`src/rtl/uart_pkg.sv`:
```
// uart_pkg: shared parity selection and receiver state types
package uart_pkg;
  typedef enum logic [1:0] {PAR_NONE, PAR_EVEN, PAR_ODD} parity_t;
  typedef enum logic [2:0] {ST_IDLE, ST_START, ST_DATA, ST_PARITY, ST_STOP} state_t;
endpackage

```
`src/rtl/uart_sync2.sv`:
```
// uart_sync2: two-flop synchroniser for the asynchronous rx line, resets to idle-high
// ports: clk50m clock, rst_n async active-low reset, d raw input, q synchronised output
module uart_sync2 (
  input  logic clk50m,
  input  logic rst_n,
  input  logic d,
  output logic q
);
  logic m;
  always_ff @(posedge clk50m or negedge rst_n)
    if (!rst_n) {q, m} <= 2'b11;
    else {q, m} <= {m, d};
endmodule

```
`src/rtl/uart_rx_cfg.sv`:
```
// uart_rx_cfg: configurable UART receiver (WIDTH data bits, optional parity, 1 or 2 stop bits)
// ports: clk50m/rst_n clock and async active-low reset; rx serial line; rx_ack consumer accept;
//        rx_data/rx_valid received word; rx_idle receiver idle; rx_frame_err/rx_parity_err/rx_overrun sticky flags
module uart_rx_cfg import uart_pkg::*; #(
  parameter int      WIDTH     = 8,
  parameter int      FCLK      = 50000000,
  parameter int      FBAUD     = 115200,
  parameter parity_t PARITY    = PAR_NONE,
  parameter int      STOP_BITS = 1
) (
  input  logic             clk50m,
  input  logic             rst_n,
  input  logic             rx,
  input  logic             rx_ack,
  output logic [WIDTH-1:0] rx_data,
  output logic             rx_valid,
  output logic             rx_idle,
  output logic             rx_frame_err,
  output logic             rx_parity_err,
  output logic             rx_overrun
);
  localparam int DIV  = FCLK / FBAUD;
  localparam int HALF = DIV / 2;
  localparam int TW   = $clog2(DIV);
  localparam int CW   = $clog2(WIDTH);
  if (WIDTH < 5 || WIDTH > 9) begin : g_bad_width
    $error("uart_rx_cfg: WIDTH must be 5..9");
  end
  if (STOP_BITS < 1 || STOP_BITS > 2) begin : g_bad_stop
    $error("uart_rx_cfg: STOP_BITS must be 1 or 2");
  end
  if (DIV < 4) begin : g_bad_div
    $error("uart_rx_cfg: FCLK/FBAUD must be at least 4");
  end
  state_t           state;
  logic [TW-1:0]    tmr;
  logic [CW-1:0]    bcnt;
  logic [WIDTH-1:0] shreg;
  logic             rxs, rxs_d, perr, ferr, tick, fin, ack;
  uart_sync2 u_sync (.clk50m(clk50m), .rst_n(rst_n), .d(rx), .q(rxs));
  assign tick    = tmr == '0;
  // fin marks the final stop-bit sample; bcnt is reused as the stop-bit counter
  assign fin     = state == ST_STOP && tick && bcnt == CW'(STOP_BITS - 1);
  assign ack     = rx_ack && rx_valid;
  assign rx_idle = state == ST_IDLE;
  always_ff @(posedge clk50m or negedge rst_n)
    if (!rst_n) begin
      state         <= ST_IDLE;
      tmr           <= '0;
      bcnt          <= '0;
      shreg         <= '0;
      perr          <= 1'b0;
      ferr          <= 1'b0;
      rxs_d         <= 1'b1;
      rx_data       <= '0;
      rx_valid      <= 1'b0;
      rx_frame_err  <= 1'b0;
      rx_parity_err <= 1'b0;
      rx_overrun    <= 1'b0;
    end else begin
      rxs_d         <= rxs;
      rx_data       <= fin ? shreg : rx_data;
      rx_valid      <= fin || (rx_valid && !rx_ack);
      rx_overrun    <= (fin && rx_valid && !rx_ack) || (rx_overrun && !ack);
      rx_frame_err  <= (fin && (ferr || !rxs)) || (rx_frame_err && !ack);
      rx_parity_err <= (fin && perr) || (rx_parity_err && !ack);
      if (!tick) tmr <= tmr - TW'(1);
      case (state)
        ST_IDLE: if (rxs_d && !rxs) begin
          state <= ST_START;
          tmr   <= TW'(HALF - 1);
        end
        ST_START: if (tick) begin
          state <= rxs ? ST_IDLE : ST_DATA;
          tmr   <= TW'(DIV - 1);
          bcnt  <= '0;
          perr  <= 1'b0;
          ferr  <= 1'b0;
        end
        ST_DATA: if (tick) begin
          shreg <= {rxs, shreg[WIDTH-1:1]};
          tmr   <= TW'(DIV - 1);
          bcnt  <= bcnt == CW'(WIDTH - 1) ? '0 : bcnt + CW'(1);
          if (bcnt == CW'(WIDTH - 1)) state <= PARITY == PAR_NONE ? ST_STOP : ST_PARITY;
        end
        ST_PARITY: if (tick) begin
          perr  <= (^shreg ^ rxs) != (PARITY == PAR_ODD);
          tmr   <= TW'(DIV - 1);
          state <= ST_STOP;
        end
        ST_STOP: if (tick) begin
          ferr  <= ferr || !rxs;
          tmr   <= TW'(DIV - 1);
          bcnt  <= bcnt + CW'(1);
          if (fin) state <= ST_IDLE;
        end
        default: state <= ST_IDLE;
      endcase
    end
endmodule

```
`config.mk`:
```
export PLATFORM = asap7
export DESIGN_NAME = uart_rx_cfg
export DESIGN_NICKNAME = d
export VERILOG_FILES = /design/src/rtl/uart_pkg.sv /design/src/rtl/uart_sync2.sv /design/src/rtl/uart_rx_cfg.sv
export SDC_FILE = /design/constraint.sdc
export NUM_CORES = 1
export LEC_CHECK = 0
export BUFFER_PORTS_ARGS = -buffer_cell BUFx2_ASAP7_75t_R
export CORE_MARGIN = 1.2
export CORE_UTILIZATION = 54
export CORNER = BC
export DETAILED_ROUTE_END_ITERATION = 8
export GPL_ROUTABILITY_DRIVEN = 0
export GPL_TIMING_DRIVEN = 0
export PLACE_DENSITY = 0.77
export SYNTH_ARGS = -nofsm -noshare
export SYNTH_HDL_FRONTEND = slang
export SYNTH_SLANG_ARGS = --single-unit
```
`constraint.sdc`:
```
# times in ps, capacitances in fF
create_clock -name clk50m -period 210 [get_ports clk50m]
set_clock_uncertainty 20 [all_clocks]
set_input_delay 10.5 -clock clk50m [delete_from_list [all_inputs] [get_ports clk50m]]
set_output_delay 10.5 -clock clk50m [all_outputs]
set_load 2 [all_outputs]
```
Word level (Yosys, flattened, before mapping)
Index checks and enable logic that the tools add are counted.
W data, S select, Z words.
Word-level totals
  output and inout bits: 13
  bits in writable memories: 0
  logic and storage cells: 85
  register bits: 40
  memories kept: 0
  latch bits: 0
  ROM bits: 0
  input port bits: 4
Operators by class
  shifts and indexed selects: 0
  multipliers: 0
  bitwise logic cells: 1
  magnitude comparators: 0
  $add $sub $neg: 2
  equal/unequal tests: 12
  divide/modulo/power cells: 0
  reduce and logical (&&, ||, !) cells: 33
  muxes and demuxes: 23
Operator list (count)
  $mux W3: 11
  $mux W9: 3
  $pmux W9 S2: 1
  $pmux W3 S5: 1
  $logic_and A1 B1 Y1: 12
  $ne A2 B2 Y1 const B: 6
  $logic_not A9 Y1: 1
  $pmux W3 S3: 1
  $sub A9 B1 Y9 const B: 1
  $reduce_xor A8 Y1: 1
  $reduce_and A7 Y1: 1
  $eq A3 B2 Y1 const B: 2
  $eq A3 B3 Y1 const B: 2
  $logic_not A3 Y1: 2
  $reduce_and A3 Y1: 2
  $logic_or A1 B1 Y1: 5
  $pmux W1 S2: 2
  $reduce_and A4 Y1: 1
  $reduce_bool A2 Y1: 2
  $reduce_or A4 Y1: 1
  $add A3 B1 Y3 const B: 1
  $eq A3 B1 Y1 const B: 1
  $logic_not A1 Y1: 3
  $mux W1: 3
  other kinds (5): 5

Depth between registers and ports, before layout
Gate-level depths: netlist of run 1.
  depth in word-level cells: 6
  depth in mapped cells: 7
  gate-level depth less buffers: 5

Modules after synthesis
Synthesis of run 1 repeated with hierarchy kept, for this count alone.
Second synthesis, totals
  cells, all modules: 205
  area, all modules: 31.289 sq um
Modules (own cells, without submodules)
  uart_rx_cfg: sequential area each 14.405 sq um, cells each 200, area an instance 30.341 sq um, instances 1
  uart_sync2: sequential area each 0.758 sq um, cells each 5, area an instance 0.948 sq um, instances 1

Least setup slack after synthesis of run 1
No wires, ideal clock.
  path type: reg-to-reg
  from: register tmr[0]
  to: register rx_data[0]
  setup time: 14.7 ps
  stages on the path, launching flop included: 7
  path buffers: 2
  clock period less this slack: 218.2 ps
  required time: 175.3 ps
  arrival: 183.5 ps
  path slack: -8.2 ps
  cell sequence: DFFASRHQNx1 -> AND5x2 -> AND3x4 -> AND3x1 -> BUFx6f -> BUFx6f -> OA21x2
On the way
  word-level cells in the longest chain between the ends: 3
RTL lines
  from (decl): line uart_rx_cfg.sv:36  | logic [TW-1:0] tmr;
  from (signal assigned): line uart_rx_cfg.sv:67  | if (!tick) tmr <= tmr - TW'(1);
  from (signal assigned): line uart_rx_cfg.sv:71  | tmr <= TW'(HALF - 1);
  from (signal assigned): line uart_rx_cfg.sv:75  | tmr <= TW'(DIV - 1);
  $logic_not A9 Y1: line uart_rx_cfg.sv:41  | assign tick = tmr == '0;
  $logic_and A1 B1 Y1 (2 in a row): line uart_rx_cfg.sv:43  | assign fin = state == ST_STOP && tick && bcnt == CW'(STOP_BITS - 1);
  to (signal assigned): line uart_rx_cfg.sv:62  | rx_data <= fin ? shreg : rx_data;
  to (decl): line uart_rx_cfg.sv:15  | output logic [WIDTH-1:0] rx_data,
No other way between the ends.
A chain may end at the register's enable or synchronous reset.

Worst setup path after layout of run 1
  from: register shreg[4]
  to: register perr
On the way
  word-level cells in the longest chain between the ends: 4
RTL lines
  from (decl): line uart_rx_cfg.sv:38  | logic [WIDTH-1:0] shreg;
  from (signal assigned): line uart_rx_cfg.sv:81  | shreg <= {rxs, shreg[WIDTH-1:1]};
  $reduce_xor A8 Y1: line uart_rx_cfg.sv:87  | perr <= (^shreg ^ rxs) != (PARITY == PAR_ODD);
  $xor A1 B1 Y1: line uart_rx_cfg.sv:87
  $mux W1: line uart_rx_cfg.sv:86  | ST_PARITY: if (tick) begin
  $pmux W1 S2: line uart_rx_cfg.sv:68  | case (state)
  to (signal assigned): line uart_rx_cfg.sv:87
  to (decl): line uart_rx_cfg.sv:39  | logic rxs, rxs_d, perr, ferr, tick, fin, ack;
No other way between the ends. The select of a mux whose other input is x is not followed.

==> results by group, run 1 <==
Clock network
  – Clk Latency, worst-skew pair: 41 ps
  – Clk sink count: 40
  – Htree depth: 2
  – Root Buffer Master: BUFx2
  – CTS tree: done
  – Longest Clk Path Bufs: 2
  – Clock slew at reported path FFs: 32 ps
  – CTS buffer count: 5

Global routing
  – Largest net degree at the start of global routing: 39
  – Total GRT Usage: 0.06640
  – Vias in the first global route: 1956
  – GR Overflow Total: 0
  – First-pass GRT wire length: 863 um

Floorplanning
  – Starting Density: 0.5667
  – Core area: 55.11 sq um
  – Die X: 10.00 um
  – Row count: 27
  – Die height: 10.00 um
  – Die area: 100.1 sq um
  – # IOs: 17

STA
  – RSZ-0062 raised after global routing: no
  – Shortest period the worst path allows: 206.3 ps
  – Final period util: 0.9825
  – Actual slew at the worst max-slew pin: 125.2 ps
  – Fmax: 4847 MHz
  – Final setup viols: 0
  – Final Max Slew Viols: 0
  – Setup TNS: 0 ps
  – Final hold violations: 0
  – Slew HR: 0.6089

Setup path
  – Worst reg2reg path depth: 5
  – WP depth: 5
  – FF-to-FF Start: shreg[4]
  – Worst path slowest cell: DFFASRHQNx1
  – Crit path capture: perr
  – Critical path cell sequence: XNOR2x2 > XNOR2x2 > XNOR2x2 > XNOR2x2 > AO31x2
  – Crit. Startpoint: shreg[4]
  – Worst path required time: 217 ps
  – Top Family by Delay on Critical Path: XOR/XNOR gates
  – R2r setup slk: 4 ps
  – WS Path Type: register to register
  – Arr. time, crit path: 213 ps
  – Critical Path End Type: register
  – Reg-to-Reg End: perr
  – Crit path largest cell delay: 58 ps
  – Worst path bufs/invs: 0
  – Worst Path Max Fanout: 4
  – Crit path top cell by count: XNOR2x2
  – CP startpoint kind: register

Pwr
  – Internal cell power: 0.0004377 W
  – Logic gate share of total power: 0.411
  – Share of power burned in registers: 0.381
  – Leakage: 21.97 nW
  – IR drop worst, VDD: 4.681 mV
  – Overall power: 0.0007120 W
  – Pwr Density: 18070 nW/um^2
  – P_sw: 0.0002743 W
  – Clock power frac: 0.208
  – Sw Ratio: 0.3852

Detailed routing
  – Drt drc: 0
  – Wire length on M2: 196 um
  – DR pass1 iterations: 4
  – WL final: 519 um
  – Post-route antenna net violation count: 0
  – WL/cell: 1.442 um
  – Via count: 2175
  – Routed wl M4: 35 um
  – WL M3: 275 um
  – Routed vias/inst: 6.042
  – DRT iter0 DRCs: 30

Logic synthesis
  – Cell Area, Synth: 31.23 sq um
  – Post-Syn Instances: 208
  – Sequential area share after synthesis: 0.4855
  – Ys Warns: 1
  – Syn avg cell area: 0.1501 sq um
  – Yosys cell types: 30
  – Yosys reg bits: 40
  – Async set or reset register ratio after synthesis: 1.000
  – Main synth FF type: DFFASRHQNx1

Hold path
  – Hold crit path type: input pin to register

Placement
  – Cell Area, Placed: 35.68 sq um
  – Port-buffer cells: 16
  – Final HPWL from detailed placement: 343.5 um
  – Post-Place Cells: 317

Final layout
  – Finished Layout Cells: 360
  – Antenna Cells: 0
  – Fin nets: 309
  – Layout area overhead: 26.15%
  – Final Cell Area: 39.40 sq um
  – Share of post-route cells with drive strength above 1: 0.3954

Run status
  – Status: complete, no violations

Job
  – # Max-Cap Violations: 0
## how the worst min path moves through the flow
stage | from | endpoint | slack (ps) | cells after the start
3_3_place_gp | rx | u_sync.m | -8 | 1
2_1_floorplan | rst_n | rxs_d | -35 | 0
5_1_grt | rx_ack | rx_parity_err | 3 | 6
4_1_cts | rx | u_sync.m | 4 | 6
3_5_place_dp | rx | u_sync.m | -8 | 1
6_report | rx_ack | rx_parity_err | 4 | 6
## worst min-delay path, cell delays in order
cell and delay, ps:
BUFx2 10, BUFx2 11, BUFx2 11, INVx1 7
OA21x2 17, AO21x2 13
## cells in the mapped netlist (2+ instances only)
cell         number  area (sq um)
AND2x2            6        0.5249
AND3x1           17         1.487
AND4x1            4        0.4082
AO21x1           12         1.050
AO21x2            2        0.2041
AOI21x1           8        0.9331
BUFx2             7        0.5103
BUFx6f            2        0.2916
DFFASRHQNx1      40         15.16
INVx1            25         1.094
NAND2x1          20         1.750
NAND3x1           3        0.4811
NOR2x1            6        0.5249
OA211x2           5        0.5832
OA21x2           18         1.837
OAI21x1           6        0.6998
OR2x2             4        0.3499
OR3x1             2        0.1750
XNOR2x2           8         1.283
XOR2x2            3        0.4811
## what timing repair did
item                       in CTS  in global routing
gates resized for setup         2                  4
setup buffers                  14                  6
pin swaps                       2                  1
hold endpoints to repair       45                  0
setup endpoints to repair      18                 19
hold buffers                   15                  0
## through the flow
step / hold slack (ps) / setup WS, ps / util
after global routing: 3.202 / 0.2159 / 0.7148
after floorplan: -35.29 / -6.582 / -
after CTS: 3.501 / 0.1851 / 0.7034
final: 4.047 / 3.667 / 0.7148
after detailed placement: -8.381 / -18.45 / 0.6474
after global placement: -8.421 / -16.18 / 0.6474
## cell usage in the layout (no fill, tap or decap), types with 2 or more instances in the layout
| master | count |
|---|---|
| OA211x2 | 5 |
| DFFASRHQNx1 | 40 |
| XNOR2x2 | 8 |
| NAND3x1 | 3 |
| AO21x1 | 12 |
| INVx1 | 25 |
| NAND2x2 | 2 |
| OA21x2 | 18 |
| AND2x2 | 6 |
| XOR2x2 | 3 |
| OR2x2 | 4 |
| OAI21x1 | 6 |
| AND4x1 | 4 |
| NOR2x1 | 6 |
| AO21x2 | 2 |
| BUFx2 | 40 |
| OR3x1 | 2 |
| TIEHIx1 | 40 |
| AOI21x1 | 8 |
| NAND2x1 | 18 |
| BUFx6f | 3 |
| BUFx3 | 22 |
| AND3x1 | 17 |
## kinds of logic after synthesis
kind of cell	Yosys count	share of synthesized area
other	1	0.001401
xor gates and xnor gates	11	0.05649
AOI/OAI and AO/OA	54	0.1858
and+or+nand+nor	66	0.2054
buffers and inverters	36	0.06536
DFF	40	0.4855
## sequential cells by signal, summed over array words and instances (netlist names)
| signal | count |
|---|---|
| bcnt | 3 |
| rx_valid | 1 |
| rx_parity_err | 1 |
| u_sync.q | 1 |
| ferr | 1 |
| u_sync.m | 1 |
| rx_data | 8 |
| rx_overrun | 1 |
| perr | 1 |
| rxs_d | 1 |
| shreg | 8 |
| state | 3 |
| tmr | 9 |
| rx_frame_err | 1 |
## power groups by stage
| stage | sequential, W | combinational (W) | clock, W |
|---|---|---|---|
| floorplan | 0.000296 | 0.000188 | 0 |
| global placement | 0.000301 | 0.000208 | 0 |
| detailed placement | 0.000302 | 0.000209 | 0 |
| CTS | 0.000271 | 0.000276 | 0.000151 |
| global route | 0.000273 | 0.000307 | 0.000158 |
| finish | 0.000271 | 0.000292 | 0.000148 |
## cell type report
| class | instances | area, sq um |
|---|---|---|
| Clock inverter | 3 | 0.2624 |
| Tap cell | 54 | 1.575 |
| Multi-Input combinational cell | 131 | 14.10 |
| Inverter | 26 | 1.152 |
| Timing Repair Buffer | 51 | 4.068 |
| Fill cell | 293 | 15.72 |
| Sequential cell | 40 | 15.16 |
| Buffer | 10 | 0.9623 |
| Tie cell | 40 | 1.750 |
| Clock buffer | 5 | 0.3645 |
## routing by layer
metal,GRT usage,up-vias,part of all wire
M4,0.01961,15,0.067
M2,0.1400,1219,0.38
M3,0.1423,99,0.53
M1,-,842,-
M6,0,0,0
M7,0,-,0
M5,0.01867,0,0.021
(Power assumes the default switching activity.)
==> run 2, diff against run 1 <==
Settings changed: ABC_AREA set to 1.
==> run 2 against run 1 <==
Compared with the run above:
- sequential share of layout area fell by 1.1 points
- synthesized cell count rose by 6.3%
- register-to-register slack barely moved
- routed wire length fell by 3.7%
- via count fell by 3.6%
- flip-flop and latch count did not move
- synthesized area rose by 2.0%
- first-iteration DRC count rose by 57%
- sequential power rose by 8.9%
==> results by group, run 2 <==
Setup path
  – Arr. time, crit path: 214 ps
  – Critical Path End Type: register
  – Worst Path Max Fanout: 7
  – Worst path required time: 217 ps
  – Worst path slowest cell: DFFASRHQNx1
  – Crit path largest cell delay: 50 ps
  – CP startpoint kind: register
  – Top Family by Delay on Critical Path: simple AND/OR/NAND/NOR gates
  – WS Path Type: register to register
  – Reg-to-Reg End: shreg[3]
  – Critical path cell sequence: NAND2x1 > NOR2x1 > NAND2x2 > NOR2x2 > BUFx6f > BUFx3 > AND3x1 > AOI21x1
  – Worst reg2reg path depth: 8
  – R2r setup slk: 3 ps
  – WP depth: 8
  – Worst path bufs/invs: 2
  – FF-to-FF Start: tmr[5]

Logic synthesis
  – Yosys reg bits: 40
  – Cell Area, Synth: 31.86 sq um
  – Sequential area share after synthesis: 0.4760
  – Main synth FF type: DFFASRHQNx1
  – Async set or reset register ratio after synthesis: 1.000
  – Post-synth top area cell: DFFASRHQNx1
  – Post-Syn Instances: 221
  – Count leader, synth: DFFASRHQNx1
  – Top post-synthesis cells by area: DFFASRHQNx1 (48%), NOR2x1 (8.0%), NAND2x1 (7.7%), AOI21x1 (5.1%), INVx1 (4.5%)
  – Commonest cells in the netlist: DFFASRHQNx1 (40), INVx1 (33), NOR2x1 (29)
  – Yosys cell types: 25
  – Ys Warns: 1
  – Syn avg cell area: 0.1441 sq um
  – Top cell type's share of synthesized area: 0.4760

Run status
  – Status: complete, no violations

Clock network
  – Clk Latency, worst-skew pair: 40 ps
  – Clk sink count: 40
  – Htree depth: 2
  – Longest Clk Path Bufs: 2
  – Root Buffer Master: BUFx2
  – CTS tree: done
  – Clock slew at reported path FFs: 29 ps
  – CTS buffer count: 5

Hold path
  – Hold EP: u_sync.m
  – Hold crit path type: input pin to register
  – Hold path cells: 6
  – HP Start: rx

Final layout
  – Biggest regs: tmr (9), rx_data (8), shreg (8)
  – FILL cells: 282
  – Sequential Area: 15.16 sq um
  – Multi-input gate area: 14.93 sq um
  – Share of post-route cells with drive strength above 1: 0.3271
  – Layout area overhead: 27.28%
  – Max FFs per register: 9
  – Final Cell Area: 40.55 sq um
  – Biggest register: tmr
  – Fin nets: 324
  – Antenna Cells: 0
  – Commonest non-fill, non-tap cells in the layout: DFFASRHQNx1 (40), TIEHIx1 (40), BUFx2 (39)
  – Finished Layout Cells: 375

Job
  – # Max-Cap Violations: 0

Placement
  – Post-Place Cells: 330
  – Port-buffer cells: 16
  – Cell Area, Placed: 36.36 sq um
  – Setup WS pre-CTS: -17.05 ps
  – Final HPWL from detailed placement: 359.9 um

STA
  – Fmax: 4828 MHz
  – Final setup margin: 2.863 ps
  – Final hold slack: 6.264 ps
  – Final Max Slew Viols: 0
  – Slew HR: 0.6237
  – Final hold violations: 0
  – Actual slew at the worst max-slew pin: 120.4 ps
  – Shortest period the worst path allows: 207.1 ps
  – RSZ-0062 raised after global routing: yes
  – Final setup viols: 0
  – Final period util: 0.9864

Global routing
  – Total GRT Usage: 0.06479
  – First-pass GRT wire length: 849 um
  – GR Overflow Total: 0
  – Largest net degree at the start of global routing: 38
  – Vias in the first global route: 1935

Floorplanning
  – Die height: 10.08 um
  – Core area: 55.51 sq um
  – Die X: 10.08 um
  – Row count: 27
  – Starting Density: 0.5739
  – Die area: 101.6 sq um
  – # IOs: 17

Detailed routing
  – Post-route antenna net violation count: 0
  – DR pass1 iterations: 2
  – Via count: 2097
  – DRT iter0 DRCs: 47
  – WL/cell: 1.333 um
  – Routed vias/inst: 5.592
  – WL final: 500 um
  – Drt drc: 0

Pwr
  – IR drop worst, VDD: 5.455 mV
  – Leakage: 21.38 nW
  – Pwr Density: 21530 nW/um^2
run 2: cell count changes after synthesis, sizes merged, moves of 5 or more:
cell   previous run  this run
OA211             5         0
INV              26        35
AND3             18         7
BUF              10         4
OA21             18         8
NAND2            20        31
XNOR2             8         3
NOR2              6        30
AOI21             8        14
run 2: how the worst max path moves through the flow:
stage	slack [ps]	start	to
CTS	-2	tmr[7]	bcnt[1]
global route	-3	tmr[5]	bcnt[1]
global placement	-15	tmr[4]	rx_data[1]
detailed placement	-17	tmr[4]	rx_data[1]
floorplan	-4	tmr[4]	rx_data[1]
finish	3	tmr[5]	shreg[3]
run 2: logic make-up after synthesis:
kind of cell	Yosys count	synth area share
AND/OR/NAND/NOR	82	0.2449
AO/OA/AOI/OAI	50	0.1675
flip-flops	40	0.4760
buffers and inverters	39	0.06499
XOR/XNOR	9	0.04531
other	1	0.001373
run 2: area by class of cell:
| cell class | instances | area share |
|---|---|---|
| Buffer | 4 | 0.01259 |
| Clock buffer | 6 | 0.01474 |
| Clock inverter | 2 | 0.003955 |
| Inverter | 35 | 0.03919 |
| Multi-Input combinational cell | 141 | 0.3682 |
| Sequential cell | 40 | 0.3740 |
| Tap cell | 54 | 0.03883 |
| Tie cell | 40 | 0.04315 |
| Timing Repair Buffer | 53 | 0.1054 |
run 2: per-layer routing:
layer  up-vias  track usage  wire length [um]
M5           0      0.01716                13
M4          15      0.01815                31
M1         849            -                 -
M2        1163       0.1388               194
M7           -            0                 0
M6           0            0                 0
M3          70       0.1400               261
run 2: worst min-delay path, cell delays in order:
cell and delay (ps):
BUFx2 10, BUFx2 12, BUFx2 12, BUFx2 12, BUFx2 12, BUFx2 12
run 2: per-stage QoR:
stage / setup TNS [ps] / total power (W) / util
final: 0 / 0.0008731 / 0.7305
after global routing: -7.921 / 0.0009081 / 0.7305
after CTS: -2.043 / 0.0008623 / 0.7200
after detailed placement: -256.4 / 0.0006370 / 0.6551
after global placement: -224.7 / 0.0006320 / 0.6551
after floorplan: -21.72 / 0.0005974 / -
run 2: timing repair:
action	in CTS	in global routing
resized for setup	4	3
hold buffers	17	0
setup endpoints to repair	30	17
setup buffers	15	5
hold endpoints to repair	45	0
pin swaps	5	4
gates cloned	0	0
run 2: power by group:
group / switching, W / internal [W] / leakage, nW / total [W]
combinational: 0.000226 / 0.000182 / 16.6 / 0.000408
sequential: 0.0000336 / 0.000261 / 4.26 / 0.000295
clock: 0.000100 / 0.0000705 / 0.560 / 0.000171
total: 0.000359 / 0.000514 / 21.4 / 0.000873
==> run 3, diff against run 2 <==
==> constraint.sdc (replaced) <==
# times in ps, capacitances in fF
create_clock -name clk50m -period 210 [get_ports clk50m]
set_clock_uncertainty 20 [all_clocks]
set_input_delay 42 -clock clk50m [delete_from_list [all_inputs] [get_ports clk50m]]
set_output_delay 42 -clock clk50m [all_outputs]
set_load 2 [all_outputs]
==> run 3 against run 2 <==
Compared with the run above:
- non-clock buffer count decreased by 10
- hold slack got worse by 3.7 ps
- cell count is 2.7% lower
- clock power about the same
- routed wire length shrank 2.4%
- combinational power is 4% higher
- total power increased by 1.9%
- flip-flop and latch count unchanged
- worst setup slack worse by 0.65 ps
- largest cell class unchanged
==> results by group, run 3 (synthesis results as in run 2) <==
Run status
  – Status: complete, no violations

Clock network
  – Clk sink count: 40
  – Clk Latency, worst-skew pair: 40 ps
  – Htree depth: 2
  – Longest Clk Path Bufs: 2
  – Root Buffer Master: BUFx2
  – CTS tree: done
  – Clock slew at reported path FFs: 28 ps
  – CTS buffer count: 5

Global routing
  – First-pass GRT wire length: 829 um
  – Total GRT Usage: 0.06315
  – GR Overflow Total: 0
  – Vias in the first global route: 1891
  – Largest net degree at the start of global routing: 41

Detailed routing
  – DR pass1 iterations: 3
  – WL/cell: 1.337 um
  – Routed vias/inst: 5.595
  – WL final: 488 um
  – Post-route antenna net violation count: 0
  – Drt drc: 0
  – DRT iter0 DRCs: 46
  – Via count: 2042

Final layout
  – Share of post-route cells with drive strength above 1: 0.3119
  – Sequential Area: 15.16 sq um
  – FILL cells: 277
  – Layout area overhead: 25.45%
  – Multi-input gate area: 14.99 sq um
  – Antenna Cells: 0
  – Commonest non-fill, non-tap cells in the layout: DFFASRHQNx1 (40), TIEHIx1 (40), INVx1 (30)
  – Max FFs per register: 9
  – Biggest regs: tmr (9), rx_data (8), shreg (8)
  – Final Cell Area: 39.96 sq um
  – Fin nets: 314
  – Biggest register: tmr

Floorplanning
  – Die X: 10.08 um
  – Starting Density: 0.5739
  – Die area: 101.6 sq um
  – Core area: 55.51 sq um
  – Die height: 10.08 um
  – Row count: 27
  – # IOs: 17

STA
  – Final period util: 0.9895
  – Final hold violations: 0
  – RSZ-0062 raised after global routing: yes
  – Actual slew at the worst max-slew pin: 129.4 ps
  – Final hold slack: 2.545 ps
  – Setup TNS: 0 ps
  – Final Max Slew Viols: 0
  – Final setup viols: 0
  – Shortest period the worst path allows: 207.8 ps
  – Fmax: 4813 MHz
  – Slew HR: 0.5955

Placement
  – Cell Area, Placed: 36.36 sq um
  – Final HPWL from detailed placement: 359.9 um
  – Port-buffer cells: 16

Setup path
  – Critical Path End Type: output pin
  – CP startpoint kind: register
  – WS Path Type: register to output pin
  – Worst Path Max Fanout: 4
  – Worst path required time: 148 ps
  – Arr. time, crit path: 146 ps
  – Worst reg2reg path depth: 8
  – Critical path cell sequence: AND2x4 > NAND2x2 > INVx2 > BUFx3
  – Worst path slowest cell: DFFASRHQNx1
  – Crit path largest cell delay: 53 ps

Hold path
  – Hold crit path type: input pin to asynchronous set/reset pin

Pwr
  – Leakage: 21.14 nW
  – Pwr Density: 22260 nW/um^2
  – IR drop worst, VDD: 5.417 mV

Job
  – # Max-Cap Violations: 0
run 3: changes by cell type in the layout (fill, tap and decap cells not counted):
cell	delta
BUFx3	+2
INVx2	+1
NAND2x1	-1
BUFx4f	+1
BUFx2	-13
INVx1	-1
NAND2x2	+1
run 3: layout make-up:
type	instances	share of cell area
clock buffer	6	0.01496
multi-input combinational	141	0.3750
tap	54	0.03940
clock inverter	2	0.004013
inverter	35	0.04013
buffer	4	0.01277
tie	40	0.04378
sequential	40	0.3794
timing repair buffer	43	0.09048
run 3: what timing repair did:
| item | in CTS | in global routing |
|---|---|---|
| hold buffers | 4 | 1 |
| pin swaps | 7 | 6 |
| setup endpoints to repair | 31 | 11 |
| resized for setup | 7 | 4 |
| endpoints found under the hold margin | 2 | 1 |
| setup buffers | 17 | 5 |
run 3: final timing paths:
check / end / slack [ps] / start
min in group clk50m: rx_valid / 8 / rx_ack
min reg2reg: u_sync.q / 12 / u_sync.m
max: rx_idle / 2 / state[1]
min: bcnt[2] / 3 / rst_n
max reg2reg: bcnt[1] / 3 / tmr[5]
max in group asynchronous: rxs_d / 117 / rst_n
run 3: worst max-delay path, delay by kind of cell (launching register included):
family	cells	cell delay (ps)
buffers and inverters	2	19
and+or+nand+nor	2	33
DFF	1	53
run 3: power breakdown:
group          internal (W)  switching, W  leakage, nW
clock             0.0000704     0.0000989        0.560
sequential         0.000261     0.0000336         4.26
combinational      0.000194      0.000232         16.3
run 3: metal layers:
layer	track usage	routed length, um
M5	0.01716	13
M6	0	0
M7	0	0
M4	0.01694	33
M3	0.1344	250
M2	0.1380	191
run 3: stage by stage:
stage / power [W] / util / cells / setup WS, ps
2_1_floorplan: 0.0005974 / - / 260 / -3.751
3_3_place_gp: 0.0006320 / 0.6551 / 330 / -15.01
3_5_place_dp: 0.0006370 / 0.6551 / 330 / -17.05
4_1_cts: 0.0008777 / 0.7076 / 359 / -2.043
5_1_grt: 0.0009255 / 0.7200 / 365 / -3.731
6_report: 0.0008894 / 0.7200 / 365 / 2.212
